`src/rtl/decimating_comb_pkg.sv`:
```
// Shared types and constants for the decimating comb stage and its helpers.
package decimating_comb_pkg;

    // Clip indicators produced by a saturating subtract.
    typedef struct packed {
        logic of;
        logic uf;
    } sat_flags_t;

    // Largest positive value representable in a len-bit two's complement word.
    function automatic int sat_max(input int len);
        return (1 << (len - 1)) - 1;
    endfunction

    // Most negative value representable in a len-bit two's complement word.
    function automatic int sat_min(input int len);
        return -(1 << (len - 1));
    endfunction

    // Width of a phase counter covering 0..ratio-1 (never narrower than 1 bit).
    function automatic int cnt_width(input int ratio);
        return (ratio <= 2) ? 1 : $clog2(ratio);
    endfunction

endpackage

```
`src/rtl/decimating_comb_sat_sub.sv`:
```
// Saturating subtract a - b for signed LENGTH-bit operands; the difference is
// formed one bit wider so the clip decision sees the true result.
module sat_sub
    import decimating_comb_pkg::*;
#(
    parameter int LENGTH = 5
) (
    input  logic signed [LENGTH-1:0] a_i,
    input  logic signed [LENGTH-1:0] b_i,
    output logic signed [LENGTH-1:0] data_o,
    output sat_flags_t               flags_o
);

    localparam logic signed [LENGTH:0]   MAX_W = (LENGTH + 1)'(sat_max(LENGTH));
    localparam logic signed [LENGTH:0]   MIN_W = (LENGTH + 1)'(sat_min(LENGTH));
    localparam logic signed [LENGTH-1:0] MAX_N = LENGTH'(sat_max(LENGTH));
    localparam logic signed [LENGTH-1:0] MIN_N = LENGTH'(sat_min(LENGTH));

    logic signed [LENGTH:0] diff;

    // Wide difference, then clip to the output range and flag which rail was hit.
    always_comb begin
        diff    = {a_i[LENGTH-1], a_i} - {b_i[LENGTH-1], b_i};
        data_o  = diff[LENGTH-1:0];
        flags_o = '0;
        if (diff > MAX_W) begin
            data_o     = MAX_N;
            flags_o.of = 1'b1;
        end else if (diff < MIN_W) begin
            data_o     = MIN_N;
            flags_o.uf = 1'b1;
        end
    end

endmodule

```
`src/rtl/decimating_comb.sv`:
```
// Decimating comb: keeps one sample in RATIO and emits the saturated
// difference against the sample DELAY decimated steps earlier, together with
// a tag telling whether the upstream integrator saturated during the window.
module decimating_comb
    import decimating_comb_pkg::*;
#(
    parameter int LENGTH    = 5,
    parameter int RATIO     = 4,
    parameter int DELAY     = 1,
    parameter bit INPUT_REG = 1'b1
) (
    input  logic              CLK_I,
    input  logic              RESET_I,
    input  logic [LENGTH-1:0] DATA_I,
    input  logic              OFDET_I,
    input  logic              UFDET_I,
    output logic [LENGTH-1:0] DATA_O,
    output logic              VALID_O,
    output logic              OFDET_O,
    output logic              UFDET_O,
    output logic              SATIN_O
);

    localparam int            CW       = cnt_width(RATIO);
    localparam logic [CW-1:0] CNT_LAST = CW'(RATIO - 1);

    // Input stage values seen by the rest of the datapath.
    logic signed [LENGTH-1:0] s_data;
    logic                     s_of;
    logic                     s_uf;

    if (INPUT_REG) begin : g_inreg
        logic signed [LENGTH-1:0] s_data_q;
        logic                     s_of_q;
        logic                     s_uf_q;

        // Register the integrator outputs before use.
        always_ff @(posedge CLK_I) begin
            if (RESET_I) begin
                s_data_q <= '0;
                s_of_q   <= 1'b0;
                s_uf_q   <= 1'b0;
            end else begin
                s_data_q <= DATA_I;
                s_of_q   <= OFDET_I;
                s_uf_q   <= UFDET_I;
            end
        end

        assign s_data = s_data_q;
        assign s_of   = s_of_q;
        assign s_uf   = s_uf_q;
    end else begin : g_noreg
        assign s_data = DATA_I;
        assign s_of   = OFDET_I;
        assign s_uf   = UFDET_I;
    end

    logic [CW-1:0]            cnt_q;
    logic [CW-1:0]            cnt_d;
    logic                     dec_edge;
    logic                     win_q;
    logic                     win_d;
    logic signed [LENGTH-1:0] dly_q [DELAY];
    logic signed [LENGTH-1:0] sub_data;
    sat_flags_t               sub_flags;

    logic [LENGTH-1:0]        data_q;
    logic                     valid_q;
    logic                     of_q;
    logic                     uf_q;
    logic                     satin_q;

    // Phase counter and window accumulation; a flag on the decimation cycle
    // itself is folded into the window that closes on that cycle.
    always_comb begin
        dec_edge = (cnt_q == CNT_LAST);
        cnt_d    = dec_edge ? '0 : cnt_q + CW'(1);
        win_d    = win_q | s_of | s_uf;
    end

    // Difference between the current sample and the oldest delay-line entry.
    sat_sub #(
        .LENGTH (LENGTH)
    ) u_sat_sub (
        .a_i     (s_data),
        .b_i     (dly_q[DELAY-1]),
        .data_o  (sub_data),
        .flags_o (sub_flags)
    );

    // Counter, window flag, delay line and output registers; reset wins over
    // a decimation edge in the same cycle and discards a partial window.
    always_ff @(posedge CLK_I) begin
        if (RESET_I) begin
            cnt_q   <= '0;
            win_q   <= 1'b0;
            for (int i = 0; i < DELAY; i++) begin
                dly_q[i] <= '0;
            end
            data_q  <= '0;
            valid_q <= 1'b0;
            of_q    <= 1'b0;
            uf_q    <= 1'b0;
            satin_q <= 1'b0;
        end else begin
            cnt_q   <= cnt_d;
            valid_q <= dec_edge;
            if (dec_edge) begin
                win_q   <= 1'b0;
                data_q  <= sub_data;
                of_q    <= sub_flags.of;
                uf_q    <= sub_flags.uf;
                satin_q <= win_d;
                for (int i = DELAY - 1; i > 0; i--) begin
                    dly_q[i] <= dly_q[i-1];
                end
                dly_q[0] <= s_data;
            end else begin
                win_q <= win_d;
            end
        end
    end

    assign DATA_O  = data_q;
    assign VALID_O = valid_q;
    assign OFDET_O = of_q;
    assign UFDET_O = uf_q;
    assign SATIN_O = satin_q;

endmodule

```
`config.mk`:
```
export PLATFORM = asap7
export DESIGN_NAME = decimating_comb
export DESIGN_NICKNAME = d
export VERILOG_FILES = /design/src/rtl/decimating_comb_pkg.sv /design/src/rtl/decimating_comb_sat_sub.sv /design/src/rtl/decimating_comb.sv
export SDC_FILE = /design/constraint.sdc
export NUM_CORES = 1
export LEC_CHECK = 0
export ABC_AREA = 1
export BUFFER_PORTS_ARGS = -buffer_cell BUFx2_ASAP7_75t_R
export CORE_MARGIN = 2.5
export CORE_UTILIZATION = 38
export CORNER = BC
export CTS_CLUSTER_SIZE = 16
export DETAILED_ROUTE_END_ITERATION = 8
export SLEW_MARGIN = 20
export SYNTH_ARGS = -nofsm -noshare
export SYNTH_HDL_FRONTEND = slang
export SYNTH_HIERARCHICAL = 1
export SYNTH_MINIMUM_KEEP_SIZE = 0
export SYNTH_SLANG_ARGS = --single-unit
```
`constraint.sdc`:
```
# times in ps, capacitances in fF
create_clock -name CLK_I -period 340 [get_ports CLK_I]
set_input_delay 68 -clock CLK_I [delete_from_list [all_inputs] [get_ports CLK_I]]
set_output_delay 68 -clock CLK_I [all_outputs]
set_load 2 [all_outputs]
```
==> results of run 1 <==
==> flip-flops by register name, indices dropped and copies added (netlist names) <==
signal            cells
DATA_O                5
dly_q                 5
g_inreg.s_data_q      5
cnt_q                 2
OFDET_O               1
SATIN_O               1
UFDET_O               1
VALID_O               1
g_inreg.s_of_q        1
g_inreg.s_uf_q        1
win_q                 1
==> area by class of cell <==
class,count,share of cell area [%]
repair buffers,17,6.255
multi-input cells,79,43.34
inverters,30,6.917
flip-flops and latches,24,35.32
well taps,48,7.064
clock buffers,3,1.104
==> per-layer routing <==
metal	vias to the layer above	GRT usage (%)	wire (um)
M2	441	4.804	99
M5	0	1.070	12
M6	0	0	0
M3	23	4.106	104
M7	-	0	0
M4	12	1.222	18
M1	419	-	-
==> report_power, final <==
| group | internal, mW | switching [mW] | leakage [nW] |
|---|---|---|---|
| Sequential | 0.111 | 0.00322 | 3.90 |
| Combinational | 0.0139 | 0.0207 | 7.93 |
| Clock | 0.0122 | 0.0308 | 0.130 |
==> worst max-delay path, delay by kind of cell, from the launching register on <==
| kind | cells | cell delay [ps] |
|---|---|---|
| DFF | 1 | 39 |
| buffers and inverters | 4 | 54 |
| adders and majority gates | 2 | 64 |
| AOI/OAI and AO/OA | 2 | 27 |
| and+or+nand+nor | 5 | 61 |
==> synth_stat cells <==
cell and number:
NAND2x1 36, INVx1 28, DFFHQNx1 24, AND2x2 10
NAND3x1 6, NOR2x1 6, AOI21x1 4, OAI21x1 4
BUFx6f 2, FAx1 2, NAND2x2 2, XNOR2x2 2
XOR2x2 2, BUFx2 1, INVx2 1, INVx4 1
NOR2x2 1, NOR3x2 1, OA21x2 1, OR2x2 1
XNOR2x1 1
==> path summary, 6_finish.rpt <==
path	end	slack, ps	depth (start not counted)
worst max register to register	DATA_O[2]$_SDFFE_PP0P_	84	13
worst min register to register	DATA_O[0]$_SDFFE_PP0P_	48	3
worst max-delay path	DATA_O[2]$_SDFFE_PP0P_	84	13
worst min-delay path	g_inreg.s_data_q[2]$_SDFF_PP0_	41	2
==> per-stage QoR <==
stage | setup slack, ps | total power [mW] | util, % | hold WS (ps) | area, um^2
finish | 83.55 | 0.1919 | 45.67 | 40.64 | 19.81
global route | 68.02 | 0.1977 | 45.67 | 38.34 | 19.81
global placement | 86.39 | 0.1533 | 45.16 | 46.72 | 19.60
detailed placement | 81.36 | 0.1536 | 45.16 | 46.50 | 19.60
floorplan | 91.13 | 0.1497 | - | 45.50 | 17.32
CTS | 82.64 | 0.1941 | 45.67 | 39.73 | 19.81
==> kinds of logic after synthesis <==
family / synth area share, %
adder cells (fa/ha/maj): 2.357
flip-flops: 40.40
AND/OR/NAND/NOR: 36.53
AO/OA/AOI/OAI: 5.976
buffers and inverters: 10.02
XOR/XNOR: 4.714
==> impl_metrics.env, run 1 <==
export IMPL_status="completed"
export IMPL_critPathSlowestCell="FAx1"
export IMPL_fill_cells=229
export IMPL_ios=18
export IMPL_vdd_drop_max_mv=1.757
export IMPL_grt_pass1_wl_um=402
export IMPL_avgSynthCellArea_um2=0.1274
export IMPL_ys_seq_elements=24
export IMPL_min_from="DATA_I[2]"
export IMPL_worstSetupPathType="flip-flop to flip-flop"
export IMPL_worstReg2RegStart="g_inreg.s_data_q[0]$_SDFF_PP0_"
export IMPL_grt_max_degree=17
export IMPL_cts_buffers=3
export IMPL_worstPathRequired_ps=366
export IMPL_cts_resized=0
export IMPL_overflow=0
export IMPL_drive_above_1_share_pct=27.45
export IMPL_setup_tns_ps=0
export IMPL_drv_cap=0
export IMPL_synth_area_um2=17.32
export IMPL_setup_viol=0
export IMPL_synth_top_cells_by_area="DFFHQNx1 (40%), NAND2x1 (18%), INVx1 (7.1%), NAND3x1 (5.6%), AND2x2 (5.1%)"
export IMPL_register_area_um2=6.998
export IMPL_grt_usage_pct=2.280
export IMPL_hpwl_um=195.3
export IMPL_die_w_um=11.75
export IMPL_antenna_cells=0
export IMPL_vias_per_cell=4.453
export IMPL_slew_viol_final=0
export IMPL_cp_data_arrival_time_ps=283
export IMPL_min_period_over_period_pct=75.43
export IMPL_cts_setup_buffers=0
export IMPL_hp_class="input port to flip-flop"
export IMPL_clk_latency_ps=36
export IMPL_layout_nets=166
export IMPL_grt_pass1_vias=925
export IMPL_io_buffer_count=17
export IMPL_vias=895
export IMPL_cp_start_kind="flip-flop"
export IMPL_syn_inst=136
export IMPL_crit_fanout=4
export IMPL_wl_per_cell_um=1.169
export IMPL_grt_setup_unrepaired="false"
export IMPL_rows=24
export IMPL_area_growth_syn_to_layout_pct=14.39
export IMPL_leakage_nw=11.96
export IMPL_synth_area_leader_cell="DFFHQNx1"
export IMPL_route_detailed_drc=0
export IMPL_drtIter0Drc=17
export IMPL_seq_area_frac_synth_pct=40.40
export IMPL_synth_top_area_share_pct=40.40
export IMPL_place_gp_congestion=0.4825
export IMPL_start_util_pct=39.92
export IMPL_cts_max_level=1
export IMPL_multi_input_area_um2=8.588
export IMPL_max_stage_delay_ps=44
export IMPL_cp_startpoint="g_inreg.s_data_q[0]$_SDFF_PP0_"
export IMPL_die_height_um=11.75
export IMPL_worstPathCellList="INVx1, INVx1, NAND2x1, INVx1, FAx1, NAND2x1, AOI21x1, FAx1, NOR2x1, INVx1, OAI21x1, NAND2x1, NAND2x2"
export IMPL_max_freq_mhz=3899
export IMPL_clk_pin_slew_ps=28
export IMPL_final_cell_mix="NAND2x1 (36), INVx1 (28), DFFHQNx1 (24)"
export IMPL_coreArea_um2=43.39
export IMPL_hold_viol_final=0
export IMPL_yosysWarnings=33
export IMPL_clock_root_buffer="BUFx2"
export IMPL_dieArea_um2=138.1
export IMPL_worst_pin_slew_ps=120.5
export IMPL_finalCriticalPeriod_ps=256.5
export IMPL_firstDrtPassIters=3
export IMPL_synth_fp_nets=147
export IMPL_final_common_cell="NAND2x1"
export IMPL_cts_buffer_depth=2
export IMPL_instances_no_fill=201
export IMPL_ant_nets=0
export IMPL_ctsHoldBuffers=0
export IMPL_wirelength_um=235
export IMPL_worst_setup_path_end_kind="flip-flop"
export IMPL_powerDensity_nw_per_um2=9686
export IMPL_dp_cells=198
export IMPL_fin_skew_ps=2.721
export IMPL_max_slew_margin_rel_pct=62.33
export IMPL_crit_top_cell="INVx1"
export IMPL_synth_cell_types=21
export IMPL_cts_tree="done"
export IMPL_clock_sinks=24
Power figures use the tool's default switching activity.
==> run 2: changes to the inputs <==
Clock period 340 ps to 230 ps, I/O delays scaled along.
==> run 2 against run 1 <==
Utilization is 2.4 points higher. First-iteration DRC count is 41% lower. Final cell count is 5.5% higher. Critical path depth stayed put. Sequential power is 48% higher. Flip-flop and latch count stayed put. Combinational power is 69% higher. Routed wire length is 5.5% higher. Via count is 2.9% higher. Hold slack worse by 24 ps. Critical path type unchanged. Highest routed layer unchanged.
==> impl_metrics.env, run 2 (synthesized netlist as in run 1, its figures left out) <==
export IMPL_status="completed"
export IMPL_cts_buffer_depth=2
export IMPL_drtIter0Drc=10
export IMPL_finalPower_uw=300.1
export IMPL_cts_buffers=3
export IMPL_place_gp_congestion=0.4808
export IMPL_max_stage_delay_ps=42
export IMPL_ant_nets=0
export IMPL_hpwl_um=206.9
export IMPL_setup_viol=0
export IMPL_drive_above_1_share_pct=35.37
export IMPL_wl_per_cell_um=1.170
export IMPL_cts_max_level=1
export IMPL_start_util_pct=39.92
export IMPL_worstSetupPathType="flip-flop to flip-flop"
export IMPL_slew_viol_final=0
export IMPL_hold_viol_final=0
export IMPL_io_buffer_count=17
export IMPL_worst_setup_path_end_kind="flip-flop"
export IMPL_crit_top_cell="INVx2"
export IMPL_wirelength_um=248
export IMPL_grt_pass1_wl_um=410
export IMPL_max_freq_mhz=4384
export IMPL_dieArea_um2=138.1
export IMPL_wl_m2_um=106
export IMPL_critPathTopFamily="adder cells"
export IMPL_worst_pin_slew_ps=90.55
export IMPL_hp_class="input port to flip-flop"
export IMPL_final_cell_mix="NAND2x1 (36), DFFHQNx1 (24), INVx1 (23)"
export IMPL_setup_tns_ps=0
export IMPL_firstDrtPassIters=2
export IMPL_crit_fanout=4
export IMPL_worstPathCellList="INVx2, INVx2, NAND2x1, INVx2, FAx1, NAND2x1, AOI21x1, FAx1, NOR2x1, INVx2, OAI21x1, NAND2x1, NAND2x2"
export IMPL_grt_usage_pct=2.299
export IMPL_die_w_um=11.75
export IMPL_clock_root_buffer="BUFx2"
export IMPL_multi_input_area_um2=8.588
export IMPL_max_slew_margin_rel_pct=71.70
export IMPL_ios=18
export IMPL_antenna_cells=0
export IMPL_fin_skew_ps=3.755
export IMPL_drv_cap=0
export IMPL_grt_pass1_vias=935
export IMPL_clk_latency_ps=38
export IMPL_vdd_drop_max_mv=2.517
export IMPL_die_height_um=11.75
export IMPL_grt_setup_unrepaired="true"
export IMPL_cts_tree="done"
export IMPL_pre_cts_slack_ps=-2.559
export IMPL_area_growth_syn_to_layout_pct=20.29
export IMPL_powerDensity_nw_per_um2=14400
export IMPL_layout_nets=176
export IMPL_route_detailed_drc=0
export IMPL_register_area_um2=6.998
export IMPL_grt_max_degree=15
export IMPL_rows=24
export IMPL_post_route_util_pct=48.02
export IMPL_clock_sinks=24
export IMPL_ctsHoldBuffers=0
export IMPL_critPathSlowestCell="DFFHQNx1"
export IMPL_fill_cells=228
export IMPL_fin_ws_ps=1.878
export IMPL_final_common_cell="NAND2x1"
export IMPL_finalCriticalPeriod_ps=228.1
export IMPL_coreArea_um2=43.39
export IMPL_overflow=0
export IMPL_path_buf_inv=4
export IMPL_vias_per_cell=4.344
export IMPL_cp_start_kind="flip-flop"
export IMPL_leakage_nw=13.07
export IMPL_min_period_over_period_pct=99.18
export IMPL_worstPathRequired_ps=258
export IMPL_wl_m4_um=21
export IMPL_routed_wl_m3_um=113
export IMPL_dr_max_layer_used="M5"
export IMPL_clk_pin_slew_ps=33
export IMPL_vias=921
export IMPL_cp_data_arrival_time_ps=256
==> run 2: worst reg2reg max path, stage delays in order (launching register included) <==
cell      delay [ps]
DFFHQNx1          42
INVx2              9
INVx2              5
NAND2x1           11
INVx2              8
FAx1              22
NAND2x1           11
AOI21x1           15
FAx1              37
NOR2x1            16
INVx2             15
OAI21x1            9
NAND2x1           11
NAND2x2            9
==> run 2: worst paths after layout <==
| kind | slack [ps] | end | from | depth (start not counted) |
|---|---|---|---|---|
| worst max-delay path | 2 | DATA_O[2]$_SDFFE_PP0P_ | g_inreg.s_data_q[0]$_SDFF_PP0_ | 13 |
| worst min-delay path | 16 | g_inreg.s_data_q[0]$_SDFF_PP0_ | DATA_I[0] | 2 |
| worst max register to register | 2 | DATA_O[2]$_SDFFE_PP0P_ | g_inreg.s_data_q[0]$_SDFF_PP0_ | 13 |
| worst min register to register | 47 | DATA_O[3]$_SDFFE_PP0P_ | DATA_O[3]$_SDFFE_PP0P_ | 3 |
==> run 2: through the flow <==
step	cells	hold slack, ps	cell area [um^2]
2_1_floorplan	136	45.50	17.36
3_3_place_gp	206	46.70	20.34
3_5_place_dp	206	46.69	20.34
4_1_cts	212	16.53	20.82
5_1_grt	212	15.43	20.83
6_report	212	16.35	20.83
==> run 2: layer usage <==
layer,global-route usage [%],up-vias
M6,0,0
M1,-,439
M2,4.922,453
M7,0,-
M3,4.305,22
M4,1.396,7
M5,0.5942,0
==> run 2: timing repair <==
item | CTS | global route
gates resized for setup | 1 | 1
endpoints found under the setup margin | 2 | 5
pin swaps | 3 | 8
setup buffers | 2 | 1
==> run 2: layout make-up <==
class / instances / area share (%)
multi-input combinational: 79 / 41.22
sequential: 24 / 33.59
timing repair buffer: 27 / 10.15
inverter: 30 / 6.928
tap: 48 / 6.718
clock buffer: 3 / 1.050
clock inverter: 1 / 0.3499
==> run 2: power by group <==
part	leakage (nW)	switching (mW)	internal, mW	total, mW
Sequential	3.90	0.00482	0.164	0.169
Clock	0.179	0.0518	0.0205	0.0724
Combinational	9.00	0.0327	0.0258	0.0585
Total	13.1	0.0894	0.211	0.300
==> run 3: changes to the inputs <==
Settings changed: ABC_AREA 1 to 0.
==> run 3 against run 2 <==
The flow now finishes with violations (setup timing). Sequential power is 4% higher. Die area is 2.8% lower. Largest power group unchanged. Largest cell class unchanged. Final cell count is 2.4% higher. Synthesized cell count is 9.6% lower. Critical path depth is 1 higher. Critical path type unchanged. Total power is 16% higher. Clock-buffer cell count stayed put.
==> impl_metrics.env, run 3 <==
export IMPL_worstPathRequired_ps=259
export IMPL_synth_fp_nets=134
export IMPL_fill_cells=221
export IMPL_powerDensity_nw_per_um2=16080
export IMPL_dieArea_um2=134.3
export IMPL_start_util_pct=40.64
export IMPL_ys_seq_elements=24
export IMPL_coreArea_um2=40.58
export IMPL_yosysWarnings=33
export IMPL_fin_skew_ps=4.469
export IMPL_drv_cap=0
export IMPL_cts_buffers=3
export IMPL_cts_max_level=1
export IMPL_wl_m4_um=18
export IMPL_clock_sinks=24
export IMPL_area_growth_syn_to_layout_pct=31.03
export IMPL_hold_viol_final=0
export IMPL_layout_nets=183
export IMPL_worstPathCellList="INVx1, INVx1, AND2x2, FAx1, OR2x2, OA211x2, OR2x6, FAx1, OR2x2, OA211x2, OAI21x1, AND4x1, OR3x1, OA211x2"
export IMPL_place_gp_congestion=0.4724
export IMPL_clock_root_buffer="BUFx2"
export IMPL_hpwl_um=219.3
export IMPL_setup_viol=7
export IMPL_leakage_nw=15.01
export IMPL_slew_viol_final=0
export IMPL_synth_ff_type="DFFHQNx1"
export IMPL_ff2ff_setup_slack_ps=-78
export IMPL_drtIter0Drc=17
export IMPL_critPathSlowestCell="DFFHQNx1"
export IMPL_post_route_util_pct=53.25
export IMPL_grt_usage_pct=2.731
export IMPL_async_flop_share_pct=0
export IMPL_wl_m2_um=119
export IMPL_grt_max_degree=23
export IMPL_rows=23
export IMPL_min_period_over_period_pct=134.1
export IMPL_antenna_cells=0
export IMPL_worst_setup_path_end_kind="flip-flop"
export IMPL_worst_pin_slew_ps=89.10
export IMPL_ant_nets=0
export IMPL_pre_cts_slack_ps=-80.77
export IMPL_cts_buffer_depth=2
export IMPL_synth_cell_types=27
export IMPL_synth_area_um2=16.49
export IMPL_final_cell_mix="BUFx3 (31), INVx1 (27), DFFHQNx1 (24)"
export IMPL_fin_ws_ps=-78.38
export IMPL_firstDrtPassIters=2
export IMPL_max_stage_delay_ps=40
export IMPL_io_buffer_count=17
export IMPL_final_common_cell="BUFx3"
export IMPL_worstSetupPathType="flip-flop to flip-flop"
export IMPL_synth_most_common_cell="INVx1"
export IMPL_ctsHoldBuffers=0
export IMPL_synth_top_area_share_pct=42.44
export IMPL_cts_tree="done"
export IMPL_instances_no_fill=217
export IMPL_drive_above_1_share_pct=56.73
export IMPL_ios=18
export IMPL_vias=1097
export IMPL_ys_top_cells_by_count="INVx1 (28), DFFHQNx1 (24), OA211x2 (15)"
export IMPL_die_height_um=11.59
export IMPL_overflow=0
export IMPL_crit_top_cell="OA211x2"
export IMPL_grt_pass1_vias=1094
export IMPL_finalPower_uw=347.6
export IMPL_cp_data_arrival_time_ps=337
export IMPL_synth_top_cells_by_area="DFFHQNx1 (42%), OA211x2 (11%), INVx1 (7.4%), AND2x2 (6.4%), OAI21x1 (4.2%)"
export IMPL_crit_fanout=3
export IMPL_grt_setup_unrepaired="true"
export IMPL_avgSynthCellArea_um2=0.1341
export IMPL_grt_pass1_wl_um=477
export IMPL_max_slew_margin_rel_pct=72.16
export IMPL_wl_per_cell_um=1.300
export IMPL_cp_start_kind="flip-flop"
export IMPL_seq_area_frac_synth_pct=42.44
export IMPL_dp_cells=197
export IMPL_finalCriticalPeriod_ps=308.4
export IMPL_vias_per_cell=5.055
export IMPL_clk_pin_slew_ps=33
export IMPL_status="finished with violations"
export IMPL_clk_latency_ps=38
export IMPL_hp_class="input port to flip-flop"
export IMPL_syn_inst=123
export IMPL_routed_wl_m3_um=132
export IMPL_synth_area_leader_cell="DFFHQNx1"
export IMPL_max_freq_mhz=3243
export IMPL_die_w_um=11.59
export IMPL_route_detailed_drc=0
export IMPL_violations="setup timing"
export IMPL_vdd_drop_max_mv=4.893
export IMPL_wirelength_um=282
## run 3: cell types whose count changed after synthesis, sizes merged, moves of 3 or more
cell and change:
AO21 +3, AOI21 -4, NAND2 -38, NAND3 -6
NOR2 -6, OA211 +15, OR2 +3, OR3 +7
OR4 +3
## run 3: per-layer routing
metal | vias up | part of all wire (%) | track usage, %
M1 | 492 | - | -
M2 | 568 | 42 | 5.419
M3 | 28 | 47 | 5.455
M4 | 9 | 6.4 | 1.360
M5 | 0 | 3.9 | 1.056
M6 | 0 | 0 | 0
M7 | - | 0 | 0
## run 3: what timing repair did
item                                    4_1_cts  5_1_grt
setup buffers                                19        2
cloned                                        0        0
pin swaps                                    13        8
endpoints found under the hold margin         0        0
resized for setup                             3        0
endpoints found under the setup margin        5        8
## run 3: power breakdown
group | switching (mW) | total [mW] | internal [mW]
Combinational | 0.0392 | 0.101 | 0.0615
Sequential | 0.00795 | 0.176 | 0.168
Clock | 0.0500 | 0.0705 | 0.0204
## run 3: path summary, 6_finish.rpt
path / depth (start not counted) / startpoint / end
worst max register to register: 14 / g_inreg.s_data_q[0]$_SDFF_PP0_ / DATA_O[3]$_SDFFE_PP0P_
worst min-delay path: 2 / RESET_I / SATIN_O$_SDFFE_PP0P_
worst min register to register: 2 / SATIN_O$_SDFFE_PP0P_ / SATIN_O$_SDFFE_PP0P_
worst max-delay path: 14 / g_inreg.s_data_q[0]$_SDFF_PP0_ / DATA_O[3]$_SDFFE_PP0P_
## run 3: logic make-up after synthesis
family                     synth area share, %
and+or+nand+nor                          18.57
DFF                                      42.44
adders and majority gates                3.271
buffers and inverters                    11.67
xor gates and xnor gates                 4.863
AOI/OAI and AO/OA                        19.19
## run 3: stage by stage
stage	area [um^2]	hold slack [ps]	TNS (ps)
floorplan	16.58	41.26	-254.5
global placement	19.86	47.17	-306.1
detailed placement	19.86	48.00	-326.0
CTS	21.75	13.67	-312.9
global route	21.61	13.94	-355.7
finish	21.61	13.93	-318.0
## run 3: layout make-up
class | instances | area [um^2] | area share (%)
Multi-Input combinational cell | 66 | 7.625 | 35.29
Inverter | 28 | 1.254 | 5.803
Clock buffer | 3 | 0.2187 | 1.012
Clock inverter | 1 | 0.07290 | 0.3374
Tap cell | 46 | 1.341 | 6.208
Sequential cell | 24 | 6.998 | 32.39
Timing Repair Buffer | 49 | 4.097 | 18.96
## run 3: critical path, delay by kind of cell (launching register included)
family                     cells  cell delay (ps)
AOI/OAI and AO/OA              4               79
DFF                            1               40
buffers and inverters          2               18
and+or+nand+nor                6              111
adders and majority gates      2               49
